File: src/rtl/approx_accum.sv
// Frame accumulator with exact or lower-bit-OR approximate addition.
// It returns the frame sum, a sticky carry-out flag and a saturating beat count.
module approx_accum #(
    parameter int unsigned BWOP  = 32,
    parameter int unsigned LOWOR = 8,
    parameter int unsigned BWCNT = 16
) (
    input  logic             clk,
    input  logic             rst,
    input  logic             cfg_approx,
    input  logic             in_valid,
    output logic             in_ready,
    input  logic [BWOP-1:0]  in_data,
    input  logic             in_last,
    output logic             out_valid,
    input  logic             out_ready,
    output logic [BWOP-1:0]  out_data,
    output logic             out_ovf,
    output logic [BWCNT-1:0] out_count
);

    typedef enum logic {StAcc, StHold} state_e;

    state_e           state_q, state_d;
    logic             start_q;
    logic [BWOP-1:0]  acc_q;
    logic             ovf_q;
    logic [BWCNT-1:0] cnt_q;
    logic             mode_q;

    logic             accept;
    logic [BWOP-1:0]  acc_base;
    logic             ovf_base;
    logic [BWCNT-1:0] cnt_base;
    logic [BWCNT-1:0] cnt_next;
    logic             mode_eff;
    logic [BWOP-1:0]  exact_sum;
    logic             exact_c;
    logic [BWOP-1:0]  approx_sum;
    logic             approx_c;
    logic [BWOP-1:0]  acc_next;
    logic             carry;

    assign accept = in_valid & in_ready;

    // The first beat of a frame folds into a cleared accumulator and latches the mode.
    assign acc_base = start_q ? '0 : acc_q;
    assign ovf_base = start_q ? 1'b0 : ovf_q;
    assign cnt_base = start_q ? '0 : cnt_q;
    assign mode_eff = start_q ? cfg_approx : mode_q;

    assign cnt_next = (cnt_base == {BWCNT{1'b1}}) ? cnt_base : cnt_base + BWCNT'(1);

    assign {exact_c, exact_sum} = {1'b0, acc_base} + {1'b0, in_data};

    generate
        if (LOWOR == 0) begin : g_no_or
            assign approx_sum = exact_sum;
            assign approx_c   = exact_c;
        end else begin : g_lower_or
            logic [LOWOR-1:0]    lo;
            logic                cin;
            logic [BWOP-LOWOR:0] hi;

            assign lo  = acc_base[LOWOR-1:0] | in_data[LOWOR-1:0];
            assign cin = acc_base[LOWOR-1] & in_data[LOWOR-1];
            assign hi  = {1'b0, acc_base[BWOP-1:LOWOR]} + {1'b0, in_data[BWOP-1:LOWOR]}
                       + {{(BWOP-LOWOR){1'b0}}, cin};
            assign approx_sum = {hi[BWOP-LOWOR-1:0], lo};
            assign approx_c   = hi[BWOP-LOWOR];
        end
    endgenerate

    assign acc_next = mode_eff ? approx_sum : exact_sum;
    assign carry    = mode_eff ? approx_c : exact_c;

    always_comb begin
        state_d   = state_q;
        in_ready  = 1'b0;
        out_valid = 1'b0;
        unique case (state_q)
            StAcc: begin
                in_ready = 1'b1;
                if (in_valid && in_last) begin
                    state_d = StHold;
                end
            end
            StHold: begin
                out_valid = 1'b1;
                if (out_ready) begin
                    state_d = StAcc;
                end
            end
            default: state_d = StAcc;
        endcase
    end

    always_ff @(posedge clk) begin
        if (rst) begin
            state_q <= StAcc;
            start_q <= 1'b1;
            acc_q   <= '0;
            ovf_q   <= 1'b0;
            cnt_q   <= '0;
            mode_q  <= 1'b0;
        end else begin
            state_q <= state_d;
            if (accept) begin
                start_q <= 1'b0;
                acc_q   <= acc_next;
                ovf_q   <= ovf_base | carry;
                cnt_q   <= cnt_next;
                mode_q  <= mode_eff;
            end
            if (out_valid && out_ready) begin
                start_q <= 1'b1;
            end
        end
    end

    assign out_data  = acc_q;
    assign out_ovf   = ovf_q;
    assign out_count = cnt_q;

endmodule

File: config.mk
export PLATFORM = ihp-sg13g2
export DESIGN_NAME = approx_accum
export DESIGN_NICKNAME = d
export VERILOG_FILES = /design/src/rtl/approx_accum.sv
export SDC_FILE = /design/constraint.sdc
export NUM_CORES = 1
export LEC_CHECK = 0
export BUFFER_PORTS_ARGS = -buffer_cell sg13g2_buf_2
export CORE_MARGIN = 18
export CORE_UTILIZATION = 47
export CTS_CLUSTER_SIZE = 7
export DETAILED_ROUTE_END_ITERATION = 8
export PLACE_DENSITY = 0.69
export SYNTH_ARGS = -nofsm -noshare
export SYNTH_HDL_FRONTEND = slang
export SYNTH_SLANG_ARGS = --single-unit
export TNS_END_PERCENT = 5
File: constraint.sdc
create_clock -name clk -period 2.2 [get_ports clk]
set_clock_uncertainty 0.1 [all_clocks]
set_input_delay 0.33 -clock clk [delete_from_list [all_inputs] [get_ports clk]]
set_output_delay 0.33 -clock clk [all_outputs]
set_load 0.02 [all_outputs]
==> impl_metrics.sql, run 1 <==
INSERT INTO impl_metrics (metric_group, metric, value, unit) VALUES
('worst_setup_path', 'critical-path-top-delay-family', 'simple AND/OR/NAND/NOR gates', ''),
('worst_setup_path', 'cp_data_arrival_time', '2240', 'ps'),
('power_and_ir_drop', 'static-leakage-power', '649.3', 'nW'),
('status', 'result_of_the_run', 'finished with violations', ''),
('placement', 'dpl.hpwl', '20.50', 'mm'),
('sta', 'timing.final.hold_violations', '0', ''),
('floorplan', 'floorplan.die.width', '188.7', 'um'),
('status', 'violations', 'setup timing', ''),
('global_routing', 'grt_antenna_before_repair', '0', ''),
('global_routing', 'globalRoutemetal3Util', '15.21', '%'),
('power_and_ir_drop', 'power.ir.vdd_worst', '4.385', 'mV'),
('worst_setup_path', 'startpoint', 'start_q$_SDFFE_PP1P_', ''),
('finish', 'most-common-layout-cells', 'sg13g2_buf_1, sg13g2_o21ai_1, sg13g2_buf_2', ''),
('hold_path', 'worst_hold_class', 'flip-flop to flip-flop', ''),
('hold_path', 'min_to', 'out_count[4]$_SDFFE_PP0P_', ''),
('clock_tree', 'count_of_h_tree_levels_built_during_cts', '3', ''),
('sta', 'min_period_over_period', '104.2', '%'),
('worst_setup_path', 'timing.critical_path.cells', 'buf_4 > and4_1 > a22oi_1 > nor2b_2 > and4_1 > a221oi_1 > buf_4 > or4_2 > a22oi_1 > or3_1 > and3_2 > nand2b_2 > mux2_1 > mux2_1 > a221oi_1', ''),
('power_and_ir_drop', 'power_per_cell_area', '212.8', 'nW/um^2'),
('worst_setup_path', 'r2r_setup_slack', '-90', 'ps'),
('sta', 'min_period', '2292', 'ps'),
('finish', 'drive_above_1_share', '13.41', '%'),
('clock_tree', 'cts_inserted_buffers', '9', ''),
('clock_tree', 'clock_slew_seen_by_the_registers_of_the_worst_setup_and_hold_paths', '30', 'ps'),
('placement', 'post_placement_worst_setup_slack', '-333.5', 'ps'),
('route', 'via_per_inst', '5.751', ''),
('sta', 'setup_viol', '6', ''),
('clock_tree', 'clockBufferDepth', '2', ''),
('floorplan', 'die_area', '35590', 'um^2'),
('global_routing', 'overall_routing_resource_usage', '9.740', '%'),
('logic_synthesis', 'synthDominantCellAreaShare', '23.26', '%'),
('clock_tree', 'cts_tree', 'built', ''),
('sta', 'timing.final.max_slew_violations', '0', ''),
('logic_synthesis', 'yosysSeqAreaShare', '23.26', '%'),
('global_routing', 'grt_max_degree', '9', ''),
('sta', 'final.setup.tns', '-326.4', 'ps'),
('global_routing', 'use_metal2', '24.72', '%'),
('route', 'drt_drc_violations_left', '0', ''),
('sta', 'max_fanout_violation_count', '0', ''),
('route', 'route.final.wire_length', '25.71', 'mm'),
('global_routing', 'grt_first_pass_wirelength', '42.18', 'mm'),
('floorplan', 'die_h', '188.7', 'um'),
('worst_setup_path', 'critical_path_required', '2150', 'ps'),
('worst_setup_path', 'r2r_cells', '15', ''),
('hold_path', 'timing.hold.worst.start', 'out_count[4]$_SDFFE_PP0P_', ''),
('route', 'wl_per_cell', '20.90', 'um'),
('route', 'num_vias', '7074', ''),
('flow_run', 'max_cap_violations', '0', ''),
('clock_tree', 'hold_fix_buffer_count_after_cts', '0', ''),
('sta', 'finalWorstSetupSlack', '-92.28', 'ps'),
('floorplan', 'initial_core_util', '47.61', '%'),
('logic_synthesis', 'post_synth_inst_count', '934', ''),
('finish', 'synth_to_layout_area_growth', '21.92', '%'),
('global_routing', 'globalRouteOverflowTotal', '0', ''),
('clock_tree', 'worstSkewPairLatency', '180', 'ps'),
('route', 'ant_nets', '0', ''),
('sta', 'finalHoldWorstSlack', '202.6', 'ps'),
('logic_synthesis', 'synth.largest_area_cell', 'sg13g2_dfrbpq_1', ''),
('floorplan', 'design.core.area', '23010', 'um^2'),
('route', 'detail_route.first_pass.iterations', '5', ''),
('worst_setup_path', 'cp_max_fo', '7', ''),
('floorplan', 'cell_rows', '40', ''),
('worst_setup_path', 'crit_path_capture_type', 'flip-flop', ''),
('floorplan', 'pin_count', '89', ''),
('finish', 'antennaDiodeCount', '0', ''),
('logic_synthesis', 'synth_area_per_cell', '11.73', 'um^2'),
('worst_setup_path', 'timing.critical_path.slowest_cell_delay', '270', 'ps'),
('finish', 'finish.cell_count_without_fillers', '1230', ''),
('sta', 'rsz_0062_raised_after_global_routing', 'true', ''),
('global_routing', 'vias_in_the_first_global_route', '7000', ''),
('global_routing', 'grt_busiest_layer', 'Metal2', '');
-- worst max path at each step --
stage,end,slack (ps),cells after the start
3_5_place_dp,out_data[31]$_SDFFE_PP0P_,-330,17
2_1_floorplan,out_data[29]$_SDFFE_PP0P_,-200,17
5_1_grt,out_data[30]$_SDFFE_PP0P_,-280,16
3_3_place_gp,out_data[31]$_SDFFE_PP0P_,-310,17
6_report,out_data[29]$_SDFFE_PP0P_,-90,15
4_1_cts,out_data[29]$_SDFFE_PP0P_,-100,15
-- timing repair --
item                                    in CTS  in global routing
setup buffers                                3                  2
resized for setup                           10                 14
hold endpoints to repair                     0                  0
pin swaps                                   19                 17
endpoints found under the setup margin      12                 27
-- cell usage after synthesis --
| library cell | n |
|---|---|
| sg13g2_o21ai_1 | 149 |
| sg13g2_nor2_1 | 96 |
| sg13g2_nand2_1 | 77 |
| sg13g2_a21oi_1 | 74 |
| sg13g2_buf_1 | 61 |
| sg13g2_a22oi_1 | 58 |
| sg13g2_dfrbpq_1 | 52 |
| sg13g2_nor2b_1 | 44 |
| sg13g2_inv_1 | 42 |
| sg13g2_nor3_1 | 27 |
| sg13g2_nand3_1 | 26 |
| sg13g2_and2_1 | 25 |
| sg13g2_buf_2 | 24 |
| sg13g2_xor2_1 | 19 |
| sg13g2_a221oi_1 | 18 |
| sg13g2_nand2b_1 | 16 |
| sg13g2_xnor2_1 | 16 |
| sg13g2_or2_1 | 15 |
| sg13g2_buf_8 | 13 |
| sg13g2_nand4_1 | 11 |
| sg13g2_a21o_1 | 9 |
| sg13g2_buf_4 | 9 |
| sg13g2_and3_1 | 7 |
| sg13g2_mux2_1 | 7 |
| sg13g2_a21oi_2 | 5 |
| sg13g2_nand3b_1 | 5 |
| sg13g2_or3_1 | 4 |
| sg13g2_and4_1 | 3 |
| sg13g2_nor2_2 | 3 |
| sg13g2_nor3_2 | 3 |
| sg13g2_nor4_1 | 3 |
| sg13g2_and2_2 | 2 |
| sg13g2_and3_2 | 2 |
| sg13g2_or4_1 | 2 |
| sg13g2_buf_16 | 1 |
| sg13g2_inv_16 | 1 |
| sg13g2_nand2_2 | 1 |
| sg13g2_nand2b_2 | 1 |
| sg13g2_nor2b_2 | 1 |
| sg13g2_or4_2 | 1 |
| sg13g2_tiehi | 1 |
-- cell families (layout without fill, tap and decap cells) --
group,count (synthesis),count (layout),share of synthesized area (%)
flops,52,52,23.26
compound gates,313,313,28.31
other cells,1,52,0.06627
simple gates,375,375,29.72
xor+xnor,35,35,4.639
buf+inv,151,396,12.84
mux,7,7,1.160
-- routing by layer --
metal | wire, um | vias up
Metal5 | 77 | -
Metal4 | 1124 | 7
Metal3 | 11290 | 161
Metal2 | 13220 | 3108
Metal1 | - | 3798
-- flip-flops by register name (all words and copies together) (netlist names) --
name and count:
out_data 32, out_count 16, mode_q 1, out_ovf 1, start_q 1, state_q 1
-- worst reg2reg max path, stage by stage (launching register included) --
cell and delay (ps):
sg13g2_dfrbpq_2 200, sg13g2_buf_4 130, sg13g2_and4_1 150, sg13g2_a22oi_1 70, sg13g2_nor2b_2 80, sg13g2_and4_1 170, sg13g2_a221oi_1 80, sg13g2_buf_4 100
sg13g2_or4_2 270, sg13g2_a22oi_1 90, sg13g2_or3_1 100, sg13g2_and3_2 130, sg13g2_nand2b_2 90, sg13g2_mux2_1 160, sg13g2_mux2_1 110, sg13g2_a221oi_1 120
-- report_power, final --
part	internal (mW)	total (mW)	switching, mW
Sequential	1.36	1.41	0.0522
Combinational	0.362	0.853	0.491
Clock	0.307	0.575	0.267
-- through the flow --
step                      power [mW]  area (um^2)
after floorplan                2.003        11390
after global placement         2.243        12950
after detailed placement       2.256        12950
after CTS                      2.851        13250
after global routing           3.003        13350
final                          2.842        13350
-- area by class of cell --
cell class / instances / area share [%]
Clock buffer: 9 / 1.590
Clock inverter: 4 / 0.1630
Inverter: 43 / 1.970
Multi-Input combinational cell: 730 / 52.76
Sequential cell: 52 / 19.14
Tie cell: 52 / 2.826
Timing Repair Buffer: 340 / 21.55
No activity file was read; power rests on OpenSTA's default activity.
==> run 2, diff against run 1 <==
--- a/config.mk
+++ b/config.mk
@@ -14,4 +14,3 @@
 export SYNTH_ARGS = -nofsm -noshare
 export SYNTH_HDL_FRONTEND = slang
 export SYNTH_SLANG_ARGS = --single-unit
-export TNS_END_PERCENT = 5
==> run 2 against run 1 <==
  * The flow still finishes with violations (setup timing)
  * Count of clock-buffer cells in the layout is the same
  * Core utilization grew 1.0 points
  * Highest routed layer is now Metal4
  * Non-clock buffer count grew 36
  * Maximum frequency shrank 4.2%
  * First-iteration DRC count grew 18%
  * Combinational power grew 0.9%
  * Clock power is essentially flat
  * Routed wire length grew 4.4%
  * Via count grew 4.5%
  * Hold slack gained 5.7 ps
  * Global-route usage grew 0.25 points
==> impl_metrics.sql, run 2 (synthesis results as in run 1) <==
INSERT INTO impl_metrics (metric_group, metric, value, unit) VALUES
('finish', 'final_common_cell', 'sg13g2_buf_1', ''),
('floorplan', 'design.core.area', '23010', 'um^2'),
('finish', 'largest_register_ffs', '32', ''),
('worst_setup_path', 'critical_path_required', '2130', 'ps'),
('floorplan', 'taps', '0', ''),
('sta', 'setup_viol', '8', ''),
('sta', 'finalWorstSetupSlack', '-193.1', 'ps'),
('sta', 'finalHoldWorstSlack', '208.3', 'ps'),
('worst_setup_path', 'crit_path_top_delay_cell', 'sg13g2_or4_2', ''),
('placement', 'gp_congestion', '0.4975', ''),
('status', 'result_of_the_run', 'finished with violations', ''),
('worst_setup_path', 'r2r-start', 'out_data[0]$_SDFFE_PP0P_', ''),
('sta', 'achievable-frequency', '0.4179', 'GHz'),
('route', 'drt_drc_violations_left', '0', ''),
('status', 'violations', 'setup timing', ''),
('sta', 'pin_slew_with_the_least_headroom_to_its_limit', '455.3', 'ps'),
('global_routing', 'vias_in_the_first_global_route', '7163', ''),
('finish', 'synth_to_layout_area_growth', '24.02', '%'),
('placement', 'dpl.hpwl', '20.47', 'mm'),
('worst_setup_path', 'startpoint', 'in_data[0]', ''),
('clock_tree', 'count_of_h_tree_levels_built_during_cts', '3', ''),
('flow_run', 'max_cap_violations', '0', ''),
('sta', 'slew_headroom', '81.84', '%'),
('worst_setup_path', 'r2r_cells', '16', ''),
('power_and_ir_drop', 'static-leakage-power', '635.5', 'nW'),
('finish', 'design.final.nets', '1302', ''),
('worst_setup_path', 'r2r_setup_slack', '-190', 'ps'),
('floorplan', 'initial_core_util', '47.61', '%'),
('power_and_ir_drop', 'power', '2.855', 'mW'),
('clock_tree', 'cts_root_buffer', 'sg13g2_buf_8', ''),
('finish', 'antennaDiodeCount', '0', ''),
('floorplan', 'cell_rows', '40', ''),
('global_routing', 'overall_routing_resource_usage', '9.991', '%'),
('clock_tree', 'worstSkewPairLatency', '180', 'ps'),
('global_routing', 'globalRouteOverflowTotal', '0', ''),
('worst_setup_path', 'crit_path_start_kind', 'input pin', ''),
('clock_tree', 'clock_slew_seen_by_the_registers_of_the_worst_setup_and_hold_paths', '30', 'ps'),
('worst_setup_path', 'critical-path-top-delay-family', 'compound AO/OA/AOI/OAI gates', ''),
('sta', 'rsz_0062_raised_after_global_routing', 'true', ''),
('placement', 'placedCellCount', '1210', ''),
('clock_tree', 'cts_inserted_buffers', '9', ''),
('worst_setup_path', 'regToRegEndpoint', 'out_data[31]$_SDFFE_PP0P_', ''),
('route', 'metal3RoutedLength', '11.31', 'mm'),
('sta', 'min_period_over_period', '108.8', '%'),
('sta', 'timing.final.max_slew_violations', '0', ''),
('clock_tree', 'cts.sinks', '52', ''),
('route', 'wl_per_cell', '21.21', 'um'),
('worst_setup_path', 'cp_max_fo', '5', ''),
('finish', 'drive_above_1_share', '14.61', '%'),
('floorplan', 'die_area', '35590', 'um^2'),
('worst_setup_path', 'crit_path_capture_type', 'flip-flop', ''),
('route', 'ant_nets', '0', ''),
('power_and_ir_drop', 'power_per_cell_area', '210.1', 'nW/um^2'),
('global_routing', 'grt_max_degree', '9', ''),
('route', 'first_iter_violations', '528', ''),
('worst_setup_path', 'cp_data_arrival_time', '2330', 'ps'),
('worst_setup_path', 'timing.critical_path.slowest_cell_delay', '270', 'ps'),
('floorplan', 'die_h', '188.7', 'um'),
('floorplan', 'floorplan.die.width', '188.7', 'um'),
('hold_path', 'worst_hold_class', 'flip-flop to flip-flop', ''),
('worst_setup_path', 'timing.critical_path.cells', 'buf_8 > nand2_2 > o21ai_1 > a21oi_2 > a221oi_1 > buf_2 > a221oi_1 > buf_2 > or4_2 > a22oi_1 > or3_1 > buf_2 > and2_1 > o21ai_1 > o21ai_1 > mux2_1 > a221oi_1', ''),
('floorplan', 'pin_count', '89', ''),
('worst_setup_path', 'worst_path_bufs_invs', '4', ''),
('sta', 'timing.final.hold_violations', '0', ''),
('route', 'num_vias', '7390', ''),
('finish', 'finish.cell_count_without_fillers', '1266', ''),
('clock_tree', 'clockBufferDepth', '2', ''),
('route', 'detail_route.first_pass.iterations', '5', ''),
('worst_setup_path', 'cp-endpoint', 'out_data[31]$_SDFFE_PP0P_', ''),
('clock_tree', 'hold_fix_buffer_count_after_cts', '0', ''),
('worst_setup_path', 'cp_num_cells', '17', ''),
('route', 'route.final.wire_length', '26.85', 'mm'),
('route', 'via_per_inst', '5.837', ''),
('hold_path', 'hold-path-cell-count', '2', ''),
('worst_setup_path', 'worstSetupPathType', 'input pin to flip-flop', ''),
('finish', 'most-common-layout-cells', 'sg13g2_buf_1, sg13g2_o21ai_1, sg13g2_buf_2', ''),
('sta', 'min_period', '2393', 'ps'),
('route', 'detail_route.wirelength.metal2', '14.30', 'mm'),
('clock_tree', 'cts_tree', 'built', ''),
('sta', 'max_fanout_violation_count', '0', ''),
('sta', 'final.setup.tns', '-946.5', 'ps'),
('placement', 'buffer_ports.inserted', '88', ''),
('route', 'dr_wl_metal4', '1.234', 'mm'),
('global_routing', 'grt_antenna_before_repair', '0', ''),
('global_routing', 'grt_first_pass_wirelength', '43.27', 'mm'),
('power_and_ir_drop', 'power.ir.vdd_worst', '3.335', 'mV');
## run 2: cell count changes in the layout (fill, tap and decap cells not counted), sizes merged
| cell | change |
|---|---|
| buf | +36 |
## run 2: power by group
| group | internal (mW) | total [mW] | switching, mW |
|---|---|---|---|
| clock network | 0.307 | 0.577 | 0.269 |
| registers | 1.36 | 1.42 | 0.0538 |
| logic | 0.361 | 0.861 | 0.499 |
## run 2: layout make-up
class	instances	area [um^2]
repair buffers	376	3072
multi-input cells	730	7078
tie cells	52	377.4
inverters	43	263.1
fillers	1408	9422
flip-flops and latches	52	2560
clock buffers	9	212.3
clock inverters	4	21.77
## run 2: worst min path at each step
stage	startpoint	to	slack, ps
6_report	out_count[13]$_SDFFE_PP0P_	out_count[13]$_SDFFE_PP0P_	210
5_1_grt	out_count[4]$_SDFFE_PP0P_	out_count[4]$_SDFFE_PP0P_	230
4_1_cts	out_count[13]$_SDFFE_PP0P_	out_count[13]$_SDFFE_PP0P_	210
3_5_place_dp	out_count[13]$_SDFFE_PP0P_	out_count[13]$_SDFFE_PP0P_	190
3_3_place_gp	out_count[13]$_SDFFE_PP0P_	out_count[13]$_SDFFE_PP0P_	190
2_1_floorplan	out_count[4]$_SDFFE_PP0P_	out_count[4]$_SDFFE_PP0P_	240
## run 2: worst min-delay path, stage by stage, from the launching register on
cell	delay, ps
sg13g2_dfrbpq_1	190
sg13g2_a21oi_1	50
sg13g2_nor3_1	40
## run 2: per-stage QoR
stage / instance area [um^2] / setup slack, ps / util (%)
after floorplan: 11390 / -202.2 / -
after global placement: 12860 / -273.8 / 55.91
after detailed placement: 12860 / -359.0 / 55.91
after CTS: 13440 / -102.5 / 58.41
after global routing: 13580 / -342.8 / 59.05
final: 13580 / -193.1 / 59.05
## run 2: routing by layer
layer   GRT usage [%]  share of wire [%]
Metal2          25.90                 53
Metal3          15.22                 42
Metal4         0.1128                4.6
Metal5              0                  0
## run 2: timing repair
item / CTS / global route
pin swaps: 18 / 37
setup buffers: 37 / 15
resized for setup: 13 / 26
cloned: 0 / 0
setup endpoints to repair: 10 / 26
==> run 3, diff against run 2 <==
--- a/config.mk
+++ b/config.mk
@@ -6,11 +6,11 @@
 export NUM_CORES = 1
 export LEC_CHECK = 0
 export BUFFER_PORTS_ARGS = -buffer_cell sg13g2_buf_2
-export CORE_MARGIN = 18
 export CORE_UTILIZATION = 47
 export CTS_CLUSTER_SIZE = 7
 export DETAILED_ROUTE_END_ITERATION = 8
 export PLACE_DENSITY = 0.69
+export RECOVER_POWER = 50
 export SYNTH_ARGS = -nofsm -noshare
 export SYNTH_HDL_FRONTEND = slang
 export SYNTH_SLANG_ARGS = --single-unit
==> run 3 against run 2 <==
  * The flow still finishes with violations (setup timing)
  * First-iteration DRC count is 5.7% lower
  * Critical path depth is 3 lower
  * Global-route usage is 0.31 points lower
  * Routed wire length is 4.5% lower
  * Power is 0.14% lower
  * Core utilization is 0.69 points lower
  * Sequential power hardly changed
  * Design area is 1.2% lower
  * Setup slack better by 74 ps
  * Count of clock-buffer cells in the layout stayed put
  * Sequential share of layout area is 0.21 points higher
  * Combinational power is 0.5% lower
  * Highest routed layer unchanged
==> impl_metrics.sql, run 3 (synthesis results as in run 1) <==
INSERT INTO impl_metrics (metric_group, metric, value, unit) VALUES
('finish', 'final_common_cell', 'sg13g2_buf_1', ''),
('clock_tree', 'cts_tree', 'built', ''),
('sta', 'pin_slew_with_the_least_headroom_to_its_limit', '294.8', 'ps'),
('worst_setup_path', 'cp_max_fo', '5', ''),
('global_routing', 'globalRouteOverflowTotal', '0', ''),
('clock_tree', 'cts.sinks', '52', ''),
('route', 'detail_route.first_pass.iterations', '5', ''),
('finish', 'largest_register_ffs', '32', ''),
('finish', 'antennaDiodeCount', '0', ''),
('clock_tree', 'clock_slew_seen_by_the_registers_of_the_worst_setup_and_hold_paths', '30', 'ps'),
('route', 'first_iter_violations', '498', ''),
('sta', 'final.setup.tns', '-367.3', 'ps'),
('floorplan', 'taps', '0', ''),
('clock_tree', 'cts_inserted_buffers', '9', ''),
('placement', 'dpl.hpwl', '20.58', 'mm'),
('worst_setup_path', 'critical_path_required', '2140', 'ps'),
('clock_tree', 'count_of_h_tree_levels_built_during_cts', '3', ''),
('power_and_ir_drop', 'power.ir.vdd_worst', '3.863', 'mV'),
('sta', 'min_period', '2319', 'ps'),
('flow_run', 'max_cap_violations', '0', ''),
('hold_path', 'worst_hold_class', 'flip-flop to flip-flop', ''),
('worst_setup_path', 'worstSetupPathType', 'input pin to flip-flop', ''),
('sta', 'timing.final.hold_violations', '0', ''),
('finish', 'layout_fillers', '1426', ''),
('sta', 'max_fanout_violation_count', '0', ''),
('placement', 'gp_congestion', '0.4960', ''),
('clock_tree', 'cts_root_buffer', 'sg13g2_buf_8', ''),
('finish', 'synth_to_layout_area_growth', '22.58', '%'),
('power_and_ir_drop', 'power', '2.851', 'mW'),
('sta', 'slew_headroom', '88.24', '%'),
('power_and_ir_drop', 'power_per_cell_area', '212.3', 'nW/um^2'),
('floorplan', 'cell_rows', '40', ''),
('status', 'violations', 'setup timing', ''),
('clock_tree', 'clockBufferDepth', '2', ''),
('route', 'drt_drc_violations_left', '0', ''),
('route', 'route.final.wire_length', '25.65', 'mm'),
('sta', 'finalWorstSetupSlack', '-119.3', 'ps'),
('floorplan', 'design.core.area', '23010', 'um^2'),
('worst_setup_path', 'cp_data_arrival_time', '2260', 'ps'),
('global_routing', 'overall_routing_resource_usage', '9.683', '%'),
('floorplan', 'die_area', '35220', 'um^2'),
('sta', 'setup_viol', '5', ''),
('sta', 'timing.final.max_slew_violations', '0', ''),
('route', 'wl_per_cell', '20.60', 'um'),
('floorplan', 'initial_core_util', '47.61', '%'),
('sta', 'min_period_over_period', '105.4', '%'),
('sta', 'rsz_0062_raised_after_global_routing', 'true', ''),
('finish', 'design.final.nets', '1281', ''),
('global_routing', 'vias_in_the_first_global_route', '6998', ''),
('route', 'ant_nets', '0', ''),
('finish', 'final_core_util', '58.36', '%'),
('floorplan', 'die_h', '187.7', 'um'),
('route', 'via_per_inst', '5.773', ''),
('clock_tree', 'worstSkewPairLatency', '190', 'ps'),
('worst_setup_path', 'crit_path_start_kind', 'input pin', ''),
('global_routing', 'grt_antenna_before_repair', '0', ''),
('global_routing', 'grt_first_pass_wirelength', '41.90', 'mm'),
('floorplan', 'pin_count', '89', ''),
('placement', 'buffer_ports.inserted', '88', ''),
('worst_setup_path', 'crit_path_capture_type', 'flip-flop', ''),
('status', 'result_of_the_run', 'finished with violations', ''),
('floorplan', 'floorplan.die.width', '187.7', 'um'),
('power_and_ir_drop', 'static-leakage-power', '645.6', 'nW'),
('route', 'num_vias', '7188', ''),
('finish', 'most-common-layout-cells', 'sg13g2_buf_1, sg13g2_o21ai_1, sg13g2_nor2_1', ''),
('global_routing', 'grt_max_degree', '9', ''),
('finish', 'drive_above_1_share', '12.53', '%'),
('sta', 'achievable-frequency', '0.4312', 'GHz');
## run 3: metal layers
layer | share of wire (%) | wire [um] | vias to the layer above | global-route usage, %
Metal5 | 0 | 0 | - | 0
Metal4 | 3.7 | 946 | 0 | 0.08825
Metal3 | 43 | 10960 | 201 | 15.14
Metal2 | 54 | 13740 | 3165 | 24.57
Metal1 | - | - | 3822 | -
## run 3: layout make-up
class                   count  area (um^2)  share of cell area (%)
flip-flops and latches     52         2558                   19.05
clock inverters             4        21.77                  0.1622
clock buffers               9        212.3                   1.581
inverters                  43        263.1                   1.959
tie cells                  52        377.4                   2.811
multi-input cells         730         7091                   52.81
repair buffers            355         2903                   21.62
## run 3: worst max-delay path: stages
cell and delay [ps]:
sg13g2_buf_2 80, sg13g2_xor2_1 110, sg13g2_a22oi_1 90, sg13g2_o21ai_1 190, sg13g2_and4_1 200, sg13g2_a221oi_1 90
sg13g2_or4_2 300, sg13g2_a22oi_1 90, sg13g2_or3_1 120, sg13g2_and3_2 140, sg13g2_nand2b_2 90, sg13g2_mux2_1 160
sg13g2_mux2_1 120, sg13g2_a221oi_1 140
## run 3: final timing paths
| check | startpoint | endpoint | slack [ps] | cells past startpoint |
|---|---|---|---|---|
| setup / recovery | in_data[8] | out_data[29]$_SDFFE_PP0P_ | -120 | 14 |
| hold reg to reg | out_count[13]$_SDFFE_PP0P_ | out_count[13]$_SDFFE_PP0P_ | 200 | 2 |
| setup reg to reg | out_data[8]$_SDFFE_PP0P_ | out_data[29]$_SDFFE_PP0P_ | -110 | 13 |
| hold / removal | out_count[13]$_SDFFE_PP0P_ | out_count[13]$_SDFFE_PP0P_ | 200 | 2 |
## run 3: metrics by stage
stage | cells | instance area, um^2 | hold slack [ps] | worst slack (ps)
2_1_floorplan | 985 | 11390 | 236.1 | -202.2
3_3_place_gp | 1218 | 12920 | 196.8 | -318.7
3_5_place_dp | 1218 | 12920 | 196.2 | -366.0
4_1_cts | 1235 | 13260 | 206.1 | -105.2
5_1_grt | 1245 | 13430 | 221.6 | -256.3
6_report | 1245 | 13430 | 202.1 | -119.3
## run 3: repair_timing
| item | in CTS | in global routing |
|---|---|---|
| pin swaps | 37 | 32 |
| setup buffers | 7 | 14 |
| hold buffers | 0 | 0 |
| gates resized for setup | 23 | 24 |
| endpoints found under the hold margin | 0 | 0 |
| endpoints found under the setup margin | 9 | 24 |
## run 3: report_power, final
| part | switching [mW] | internal, mW |
|---|---|---|
| logic | 0.496 | 0.361 |
| clock network | 0.275 | 0.307 |
| registers | 0.0486 | 1.36 |
